--- src/rtl/frac_sat_accum.sv ---
// frac_sat_accum: streaming signed fixed-point group accumulator with per-beat saturate/wrap
// and sticky overflow, valid/ready on both sides.
module frac_sat_accum #(
  parameter int WIDTH = 14,
  parameter int CNT_W = 8
) (
  input  logic             clk,
  input  logic             rst,
  input  logic [WIDTH-1:0] in_data,
  input  logic             in_valid,
  input  logic             in_last,
  input  logic             in_sat_en,
  output logic             in_ready,
  input  logic             flush,
  output logic [WIDTH-1:0] out_data,
  output logic             out_ovf,
  output logic [CNT_W-1:0] out_count,
  output logic             out_valid,
  input  logic             out_ready,
  output logic             busy
);
  typedef enum logic {IDLE, ACCUM} state_t;
  state_t           r_state, w_next;
  logic [WIDTH-1:0] r_acc, w_base, w_sum;
  logic [WIDTH:0]   w_raw;
  logic [CNT_W-1:0] r_cnt, w_cnt_base, w_cnt;
  logic             r_sticky, w_ovf, w_sticky, w_accept, w_consume;

  always_ff @(posedge clk) begin
    if (rst) r_state <= IDLE;
    else r_state <= w_next;
  end

  always_comb begin
    w_next = flush ? IDLE : w_accept ? (in_last ? IDLE : ACCUM) : r_state;
  end

  always_comb begin
    busy     = (r_state == ACCUM);
    in_ready = ~flush & (~out_valid | out_ready);
  end

  // Overflow only possible when operands share a sign; the sum's sign then tells.
  always_comb begin
    w_accept   = in_valid & in_ready;
    w_consume  = out_valid & out_ready;
    w_base     = busy ? r_acc : '0;
    w_raw      = {w_base[WIDTH-1], w_base} + {in_data[WIDTH-1], in_data};
    w_ovf      = (w_base[WIDTH-1] == in_data[WIDTH-1]) & (w_raw[WIDTH-1] != w_base[WIDTH-1]);
    w_sum      = (w_ovf & in_sat_en) ? (w_base[WIDTH-1] ? {1'b1, {(WIDTH-1){1'b0}}}
                                                       : {1'b0, {(WIDTH-1){1'b1}}})
                                     : w_raw[WIDTH-1:0];
    w_cnt_base = busy ? r_cnt : '0;
    w_cnt      = (&w_cnt_base) ? w_cnt_base : w_cnt_base + CNT_W'(1);
    w_sticky   = (busy & r_sticky) | w_ovf;
  end

  always_ff @(posedge clk) begin
    if (rst) begin
      r_acc     <= '0;
      r_cnt     <= '0;
      r_sticky  <= 1'b0;
      out_data  <= '0;
      out_ovf   <= 1'b0;
      out_count <= '0;
      out_valid <= 1'b0;
    end else begin
      if (flush | (w_accept & in_last)) begin
        r_acc    <= '0;
        r_cnt    <= '0;
        r_sticky <= 1'b0;
      end else if (w_accept) begin
        r_acc    <= w_sum;
        r_cnt    <= w_cnt;
        r_sticky <= w_sticky;
      end
      if (w_accept & in_last) begin
        out_data  <= w_sum;
        out_ovf   <= w_sticky;
        out_count <= w_cnt;
        out_valid <= 1'b1;
      end else if (w_consume) begin
        out_valid <= 1'b0;
      end
    end
  end
endmodule

--- config.mk ---
export PLATFORM = ihp-sg13g2
export DESIGN_NAME = frac_sat_accum
export DESIGN_NICKNAME = d
export VERILOG_FILES = /design/src/rtl/frac_sat_accum.sv
export SDC_FILE = /design/constraint.sdc
export NUM_CORES = 1
export LEC_CHECK = 0
export BUFFER_PORTS_ARGS = -buffer_cell sg13g2_buf_2
export CAP_MARGIN = 25
export CORE_MARGIN = 35
export CORE_UTILIZATION = 54
export DETAILED_ROUTE_END_ITERATION = 6
export PLACE_DENSITY = 0.81
export SLEW_MARGIN = 25
export SYNTH_ARGS = -nofsm -noshare
export SYNTH_HDL_FRONTEND = slang
export SYNTH_SLANG_ARGS = --single-unit
export TNS_END_PERCENT = 30
--- constraint.sdc ---
create_clock -name clk -period 1.8 [get_ports clk]
set_clock_uncertainty 0.2 [all_clocks]
set_input_delay 0.09 -clock clk [delete_from_list [all_inputs] [get_ports clk]]
set_output_delay 0.09 -clock clk [all_outputs]
set_load 0.01 [all_outputs]
==> impl_metrics.toml, run 1 <==
[sta]
report.final.slew_viol_count = 0
tightest_slew_ns = 0.323
rsz0062_at_grt = "true"
hold_ws_ns = 0.00224
finalSetupViolCount = 29
timing.fmax_mhz = 518
fin_ws_ns = -0.132
hold_viol = 0
tns_ns = -2.48
maxSlewHeadroom_pct = 87.1
period_minus_slack_ns = 1.93
finalCritPeriodShare_pct = 107
drv_fanout = 0

[power_and_ir_drop]
total_power_uw = 2280
seqPwrFrac_pct = 66.1
power_density_mw_per_mm2 = 281
p_clk_share_pct = 21.3
power_frac_comb_pct = 12.6
switching_share_pct = 19.6
vdd_ir_drop_max_mv = 3.62
p_int_uw = 1830
p_sw_uw = 446
leakagePower_uw = 0.265

[critical_path]
r2r_cells = 10
crit_fanout = 4
critPathKind = "register to register"
critPathMaxStageDelay_ns = 0.21
worst_path_max_delay_cell = "dfrbpq_2"
worst_ep_arrival_time_ns = 1.84
critPathLaunchType = "register"
crit_top_cell = "o21ai_1"
endpoint_kind = "register"
required_ns = 1.71
crit_path_cell_trace = "buf_2 > a22oi_1 > nor2_2 > a221oi_1 > buf_2 > o21ai_1 > o21ai_1 > mux2_1 > o21ai_1 > nand3_1"

[clocking]
cts_tree = "done"
cts_buffers = 9
clk_pin_slew_ns = 0.06
root_buffer = "buf_4"
clk_latency_ns = 0.24
h-tree-depth = 3
cts_buffer_depth = 2
cts_sinks = 48

[synth]
yosys.area.top_type = "dfrbpq_1"
synthFlopType = "dfrbpq_1"
ys_ff_latch = 48
synth.distinct_cells = 39
syn_area_sq_mm = 0.00662
yosysMostFrequentCell = "o21ai_1"
synth_commonest_cells = "o21ai_1 (64), a21oi_1 (48), dfrbpq_1 (48)"
syn_inst = 471
synth-seq-area-share_pct = 35.5
synth_top_area_share_pct = 35.5
ys_warn_count = 1
synth_area_leaders = "dfrbpq_1 (36%), o21ai_1 (8.8%), a21oi_1 (6.6%), buf_8 (4.3%), nand2_1 (3.8%)"
synth.avg_cell_area_sq_um = 14.0

[placement]
post-dp-hpwl_mm = 11.9
io_buffer_count = 46
place.gp.congestion = 0.499
dp_slack_ns = -0.209

[cells_and_area]
fillers = 589
diodes = 0
area_delta_synth_final_pct = 22.3
nets = 667
fin_util_pct = 69.3
layout-drive-gt1-share_pct = 19.7

[min_path]
holdPathStages = 3
min_path_type = "input port to register"

[drt]
post-route-drc-count = 0
vias = 3966
drt_iter0_drc = 335
post_drt_wl_per_cell_microns = 24.2
avgViaCountPerCell = 6.09
postRouteAntennaNets = 0
wirelength_mm = 15.7
firstDrtPassIters = 4

[outcome]
run_status = "finished with violations"
violations = "negative setup slack"

[grt]
grt_pass1_wl_mm = 23.9
grt_start_max_net_pins = 9
grt_pass1_vias = 3806
antenna_found_initial = 0
grt-ovfl-total = 0
grt_usage_pct = 6.11

[floorplanning]
die_y_microns = 181
pin_count = 47
num_rows = 28
taps = 0
initial_utilization_pct = 56.6
core-area_sq_mm = 0.0117
die_w_microns = 181
dieArea_sq_mm = 0.0326

[job]
cap_violations = 0
-- critical path: cells and delay by family, from the launching register on --
| kind | cells | cell delay (ns) |
|---|---|---|
| muxes | 1 | 0.21 |
| DFF | 1 | 0.21 |
| AOI/OAI and AO/OA | 5 | 0.82 |
| buffers and inverters | 2 | 0.22 |
| and+or+nand+nor | 2 | 0.14 |
-- per-layer routing --
layer	global-route usage, %	share of wire, %	vias to the layer above	routed length [microns]
Metal2	14.5	48	1793	7520
Metal3	10.3	47	177	7360
Metal1	-	-	1993	-
Metal4	0	5.2	3	825
Metal5	0	0.15	-	23
-- power by group through the flow --
stage | sequential (uW) | clock, uW | combinational [uW]
finish | 1500 | 485 | 287
global route | 1500 | 545 | 315
floorplan | 1520 | 0 | 173
CTS | 1500 | 497 | 274
detailed placement | 1520 | 0 | 251
global placement | 1520 | 0 | 244
-- layout by cell type (no fill, tap or decap), drive strengths merged --
| cell type | count |
|---|---|
| a21o | 7 |
| a21oi | 49 |
| a221oi | 17 |
| a22oi | 9 |
| and2 | 9 |
| and3 | 4 |
| and4 | 1 |
| buf | 168 |
| dfrbpq | 48 |
| dlygate4sd3 | 11 |
| inv | 25 |
| mux2 | 5 |
| nand2 | 37 |
| nand2b | 5 |
| nand3 | 15 |
| nand3b | 4 |
| nand4 | 6 |
| nor2 | 39 |
| nor2b | 8 |
| nor3 | 23 |
| nor4 | 13 |
| o21ai | 64 |
| or2 | 12 |
| or3 | 2 |
| or4 | 3 |
| tiehi | 48 |
| xnor2 | 16 |
| xor2 | 3 |
-- worst paths after layout --
| kind | slack, ns | startpoint | end |
|---|---|---|---|
| worst max-delay path | -0.13 | r_acc[5]$_SDFFE_PP0P_ | out_data[11]$_SDFFE_PP0P_ |
| worst min-delay path | 0.002 | in_data[12] | r_acc[12]$_SDFFE_PP0P_ |
| worst max register to register | -0.13 | r_acc[5]$_SDFFE_PP0P_ | out_data[11]$_SDFFE_PP0P_ |
| worst min register to register | 0.11 | out_count[6]$_SDFFE_PP0P_ | out_count[6]$_SDFFE_PP0P_ |
-- through the flow --
stage | cells | instance area (sq um)
floorplan | 518 | 6970
global placement | 602 | 7390
detailed placement | 602 | 7390
CTS | 642 | 7920
global route | 651 | 8090
finish | 651 | 8090
-- sequential cells by signal, summed over array words and instances (netlist names) --
name / cells
out_data: 14
r_acc: 14
out_count: 8
r_cnt: 8
busy: 1
out_ovf: 1
out_valid: 1
r_sticky: 1
-- final cells by class --
class                   instances  area (sq um)  share of cell area (%)
tie cells                      48           348                    4.30
multi-input cells             351          3610                    44.6
inverters                      25           142                    1.75
repair buffers                163          1460                    18.0
clock buffers                  16           181                    2.24
flip-flops and latches         48          2360                    29.2
-- logic make-up (layout without fill, tap and decap cells) --
logic type	count (synthesis)	count (layout)	share of synthesized area [%]
AOI/OAI and AO/OA	146	146	22.1
xor gates and xnor gates	19	19	4.17
buffers and inverters	71	204	11.7
DFF	48	48	35.5
muxes	5	5	1.37
other	1	48	0.110
and+or+nand+nor	181	181	25.0
-- repair_timing --
item,4_1_cts,5_1_grt
endpoints found under the hold margin,15,0
endpoints found under the setup margin,42,46
gates cloned,0,0
setup buffers,14,9
resized for setup,27,21
pin swaps,17,18
hold buffers,11,0
Note: power is estimated with default switching activity, not from simulation.
==> run 2: changes to the inputs <==
GPL_ROUTABILITY_DRIVEN = 1   (was not set)
PLACE_DENSITY = 0.75   (was 0.81)
==> impl_metrics.toml, run 2 (synthesis gave the netlist of run 1 again) <==
[critical_path]
crit_cells = 10
worst_ep_arrival_time_ns = 1.80
timing.rr.end = "out_data[11]$_SDFFE_PP0P_"
critPathLaunchType = "register"
critPathKind = "register to register"
required_ns = 1.71
crit_path_cell_trace = "a22oi_1 > nor2_2 > a221oi_1 > buf_2 > buf_2 > o21ai_1 > o21ai_1 > mux2_1 > o21ai_1 > nand3_1"
worst-path-buf-inv = 2
path_delay_family = "compound AO/OA/AOI/OAI gates"
critPathMaxStageDelay_ns = 0.23
endpoint = "out_data[11]$_SDFFE_PP0P_"
startpoint = "r_acc[4]$_SDFFE_PP0P_"
r2r_cells = 10
crit_fanout = 7
reg2reg_slack_ns = -0.09
crit_top_cell = "o21ai_1"
endpoint_kind = "register"
reg2reg_from = "r_acc[4]$_SDFFE_PP0P_"
worst_path_max_delay_cell = "dfrbpq_2"

[min_path]
hold_start = "in_data[13]"
holdPathStages = 5
min_path_type = "input port to register"

[outcome]
run_status = "finished with violations"
violations = "negative setup slack"

[cells_and_area]
layout-drive-gt1-share_pct = 20.0
reg_top3 = "out_data (14), r_acc (14)"
multi_input_area_sq_mm = 0.00361
mostFrequentLayoutCell = "buf_1"
fillers = 636
nets = 647
layout_common_cells = "buf_1 (70), o21ai_1 (64), buf_2 (64)"
regArea_sq_mm = 0.00237
final_cell_count_no_fill = 631
diodes = 0
area_delta_synth_final_pct = 20.8

[sta]
drv_fanout = 0
rsz0062_at_grt = "true"
timing.fmax_mhz = 530
period_minus_slack_ns = 1.89
finalSetupViolCount = 17
fin_ws_ns = -0.0870
tightest_slew_ns = 0.276
finalCritPeriodShare_pct = 105
tns_ns = -0.620
hold_viol = 0
maxSlewHeadroom_pct = 89.0
report.final.slew_viol_count = 0

[placement]
io_buffer_count = 46
place.gp.congestion = 0.501
dp_cells = 584
post-dp-hpwl_mm = 11.8

[clocking]
cts_sinks = 48
clk_latency_ns = 0.24
cts_tree = "done"
clk_pin_slew_ns = 0.05
cts_buffers = 9
h-tree-depth = 3
root_buffer = "buf_4"
cts_buffer_depth = 2

[grt]
grt-ovfl-total = 0
grt_pass1_vias = 3819
grt_usage_pct = 6.05
grt_start_max_net_pins = 9
grt_pass1_wl_mm = 23.8
antenna_found_initial = 0

[drt]
firstDrtPassIters = 4
post-route-drc-count = 0
post_drt_wl_per_cell_microns = 24.8
vias = 3962
postRouteAntennaNets = 0
avgViaCountPerCell = 6.28
wirelength_mm = 15.6
drt_iter0_drc = 258

[power_and_ir_drop]
leakagePower_uw = 0.264
vdd_ir_drop_max_mv = 3.32
power_density_mw_per_mm2 = 284

[floorplanning]
die_w_microns = 181
taps = 0
dieArea_sq_mm = 0.0326
initial_utilization_pct = 56.6
die_y_microns = 181
core-area_sq_mm = 0.0117
num_rows = 28
pin_count = 47

[job]
cap_violations = 0
[run 2: cell types whose count changed in the layout (fill, tap and decap cells not counted), sizes merged]
cell	change
buf	-19
dlygate4sd3	-1
[run 2: worst min-delay path by stage]
stage	endpoint	slack (ns)
final	r_sticky$_SDFFE_PP0P_	0.02
after global routing	out_ovf$_SDFFE_PP0P_	0.03
after CTS	r_sticky$_SDFFE_PP0P_	0.006
after detailed placement	out_valid$_SDFFE_PP0P_	0.05
after global placement	out_valid$_SDFFE_PP0P_	0.05
after floorplan	in_ready	0.02
[run 2: timing repair]
action,CTS,global route
hold endpoints to repair,21,0
pin swaps,20,31
resized for setup,21,18
setup buffers,10,11
setup endpoints to repair,30,34
hold buffers,10,0
[run 2: stage by stage]
step	setup WS, ns	instance area [sq um]	power, uW	util, %	hold slack [ns]
finish	-0.0870	7990	2270	68.4	0.0238
global route	-0.183	7990	2350	68.4	0.0258
CTS	-0.0147	7830	2260	67.0	0.00565
detailed placement	-0.107	7270	1770	62.2	0.0537
global placement	-0.0314	7270	1760	62.2	0.0536
floorplan	0.0288	6970	1700	-	0.0236
[run 2: routing by layer]
metal / routed length, microns / part of all wire, % / GRT usage, %
Metal5: 21 / 0.13 / 0
Metal4: 654 / 4.2 / 0.0526
Metal3: 7160 / 46 / 10.1
Metal2: 7810 / 50 / 14.4
[run 2: worst reg2reg max path, stage delays in order, from the launching register on]
cell and delay [ns]:
dfrbpq_2 0.23, a22oi_1 0.14, nor2_2 0.06, a221oi_1 0.20, buf_2 0.13, buf_2 0.08
o21ai_1 0.10, o21ai_1 0.19, mux2_1 0.21, o21ai_1 0.12, nand3_1 0.10
[run 2: final cells by class]
class                   instances  share of cell area, %
multi-input cells             351                   45.2
flip-flops and latches         48                   29.6
repair buffers                143                   16.8
tie cells                      48                   4.36
clock buffers                  16                   2.27
inverters                      25                   1.77
[run 2: power by group]
group	internal (uW)	switching, uW
combinational	113	168
clock	228	256
sequential	1490	18.9
==> run 3: changes to the inputs <==
CORE_ASPECT_RATIO = 0.8   (was not set)
SLEW_MARGIN = 40   (was 25)
==> impl_metrics.toml, run 3 (synthesis gave the netlist of run 1 again) <==
[outcome]
run_status = "finished with violations"
violations = "negative setup slack"

[sta]
tightest_slew_ns = 0.257
maxSlewHeadroom_pct = 89.8
finalCritPeriodShare_pct = 110
rsz0062_at_grt = "true"
fin_ws_ns = -0.179
tns_ns = -1.66
report.final.slew_viol_count = 0
finalSetupViolCount = 22
period_minus_slack_ns = 1.98
hold_viol = 0
drv_fanout = 0
timing.fmax_mhz = 505

[grt]
grt_start_max_net_pins = 9
grt_pass1_vias = 3909
grt_pass1_wl_mm = 24.6
antenna_found_initial = 0
grt-ovfl-total = 0
grt_usage_pct = 6.43

[drt]
avgViaCountPerCell = 6.13
wirelength_mm = 16.4
firstDrtPassIters = 5
post_drt_wl_per_cell_microns = 25.2
drt_iter0_drc = 313
post-route-drc-count = 0
postRouteAntennaNets = 0
vias = 3980

[placement]
place.gp.congestion = 0.510
dp_cells = 605
post-dp-hpwl_mm = 12.1
io_buffer_count = 46

[floorplanning]
dieArea_sq_mm = 0.0327
num_rows = 25
die_w_microns = 194
initial_utilization_pct = 56.7
core-area_sq_mm = 0.0117
die_y_microns = 169
pin_count = 47
taps = 0

[cells_and_area]
reg_top3 = "out_data (14), r_acc (14)"
mostFrequentLayoutCell = "buf_1"
layout-drive-gt1-share_pct = 20.8
nets = 665
layout_common_cells = "buf_1 (85), o21ai_1 (64), buf_2 (62)"
diodes = 0
area_delta_synth_final_pct = 24.2
final_cell_count_no_fill = 649

[clocking]
clk_latency_ns = 0.24
cts_tree = "done"
h-tree-depth = 3
cts_sinks = 48
root_buffer = "buf_4"
cts_buffers = 9
clk_pin_slew_ns = 0.05
cts_buffer_depth = 2

[critical_path]
critPathMaxStageDelay_ns = 0.26
path_delay_family = "compound AO/OA/AOI/OAI gates"
worst_path_max_delay_cell = "dfrbpq_2"
required_ns = 1.71
endpoint_kind = "register"
crit_top_cell = "buf_2"
critPathKind = "register to register"
worst-path-buf-inv = 5
crit_fanout = 8
crit_path_cell_trace = "buf_8 > buf_2 > a221oi_1 > buf_1 > buf_2 > buf_2 > nor4_2 > o21ai_1 > mux2_1 > o21ai_1 > nand3_1"
critPathLaunchType = "register"
worst_ep_arrival_time_ns = 1.89

[job]
cap_violations = 0

[power_and_ir_drop]
power_density_mw_per_mm2 = 279
leakagePower_uw = 0.256
vdd_ir_drop_max_mv = 4.61

[min_path]
min_path_type = "input port to register"
run 3: cell count changes in the layout (fill, tap and decap cells not counted), sizes merged:
cell         previous run  this run
dlygate4sd3            10        11
buf                   149       166
run 3: repair_timing:
action                                  4_1_cts  5_1_grt
setup buffers                                10        8
gates cloned                                  0        0
hold buffers                                 11        0
endpoints found under the setup margin       31       46
hold endpoints to repair                     21        0
gates resized for setup                      25       34
pin swaps                                    20       19
run 3: tightest hold or removal path, stage by stage:
cell	delay (ns)
buf_2	0.10
nor2_1	0.07
nor3_1	0.04
a221oi_1	0.08
a21oi_1	0.07
run 3: where the power goes:
part	total, uW	internal [uW]	switching [uW]
Sequential	1510	1490	19.0
Clock	490	228	261
Combinational	297	122	175
run 3: worst paths after layout:
kind | startpoint | to | slack, ns | cells past startpoint
worst max-delay path | busy$_SDFFE_PP0P_ | out_data[11]$_SDFFE_PP0P_ | -0.18 | 11
worst min-delay path | in_data[12] | r_acc[12]$_SDFFE_PP0P_ | 0.05 | 5
worst min register to register | out_count[6]$_SDFFE_PP0P_ | out_count[6]$_SDFFE_PP0P_ | 0.11 | 2
worst max register to register | busy$_SDFFE_PP0P_ | out_data[11]$_SDFFE_PP0P_ | -0.18 | 11
run 3: metal layers:
| metal | GRT usage (%) | up-vias | wire length [microns] |
|---|---|---|---|
| Metal5 | 0 | - | 49 |
| Metal4 | 0.0398 | 8 | 783 |
| Metal3 | 11.6 | 165 | 7880 |
| Metal2 | 14.3 | 1818 | 7670 |
| Metal1 | - | 1989 | - |
run 3: final cells by class:
class / instances / area (sq um)
inverter: 25 / 147
multi-input combinational: 351 / 3670
tie: 48 / 348
sequential: 48 / 2360
fill: 592 / 3440
timing repair buffer: 161 / 1520
clock buffer: 16 / 181
run 3: through the flow:
stage / power [uW] / instance area, sq um / setup WS [ns] / hold slack (ns) / utilization [%]
2_1_floorplan: 1700 / 6970 / 0.0288 / 0.0236 / -
3_3_place_gp: 1770 / 7410 / -0.102 / 0.0651 / 63.6
3_5_place_dp: 1780 / 7410 / -0.138 / 0.0665 / 63.6
4_1_cts: 2280 / 7980 / -0.0737 / 0.0200 / 68.5
5_1_grt: 2370 / 8220 / -0.246 / 0.0409 / 70.5
6_report: 2290 / 8220 / -0.179 / 0.0465 / 70.5
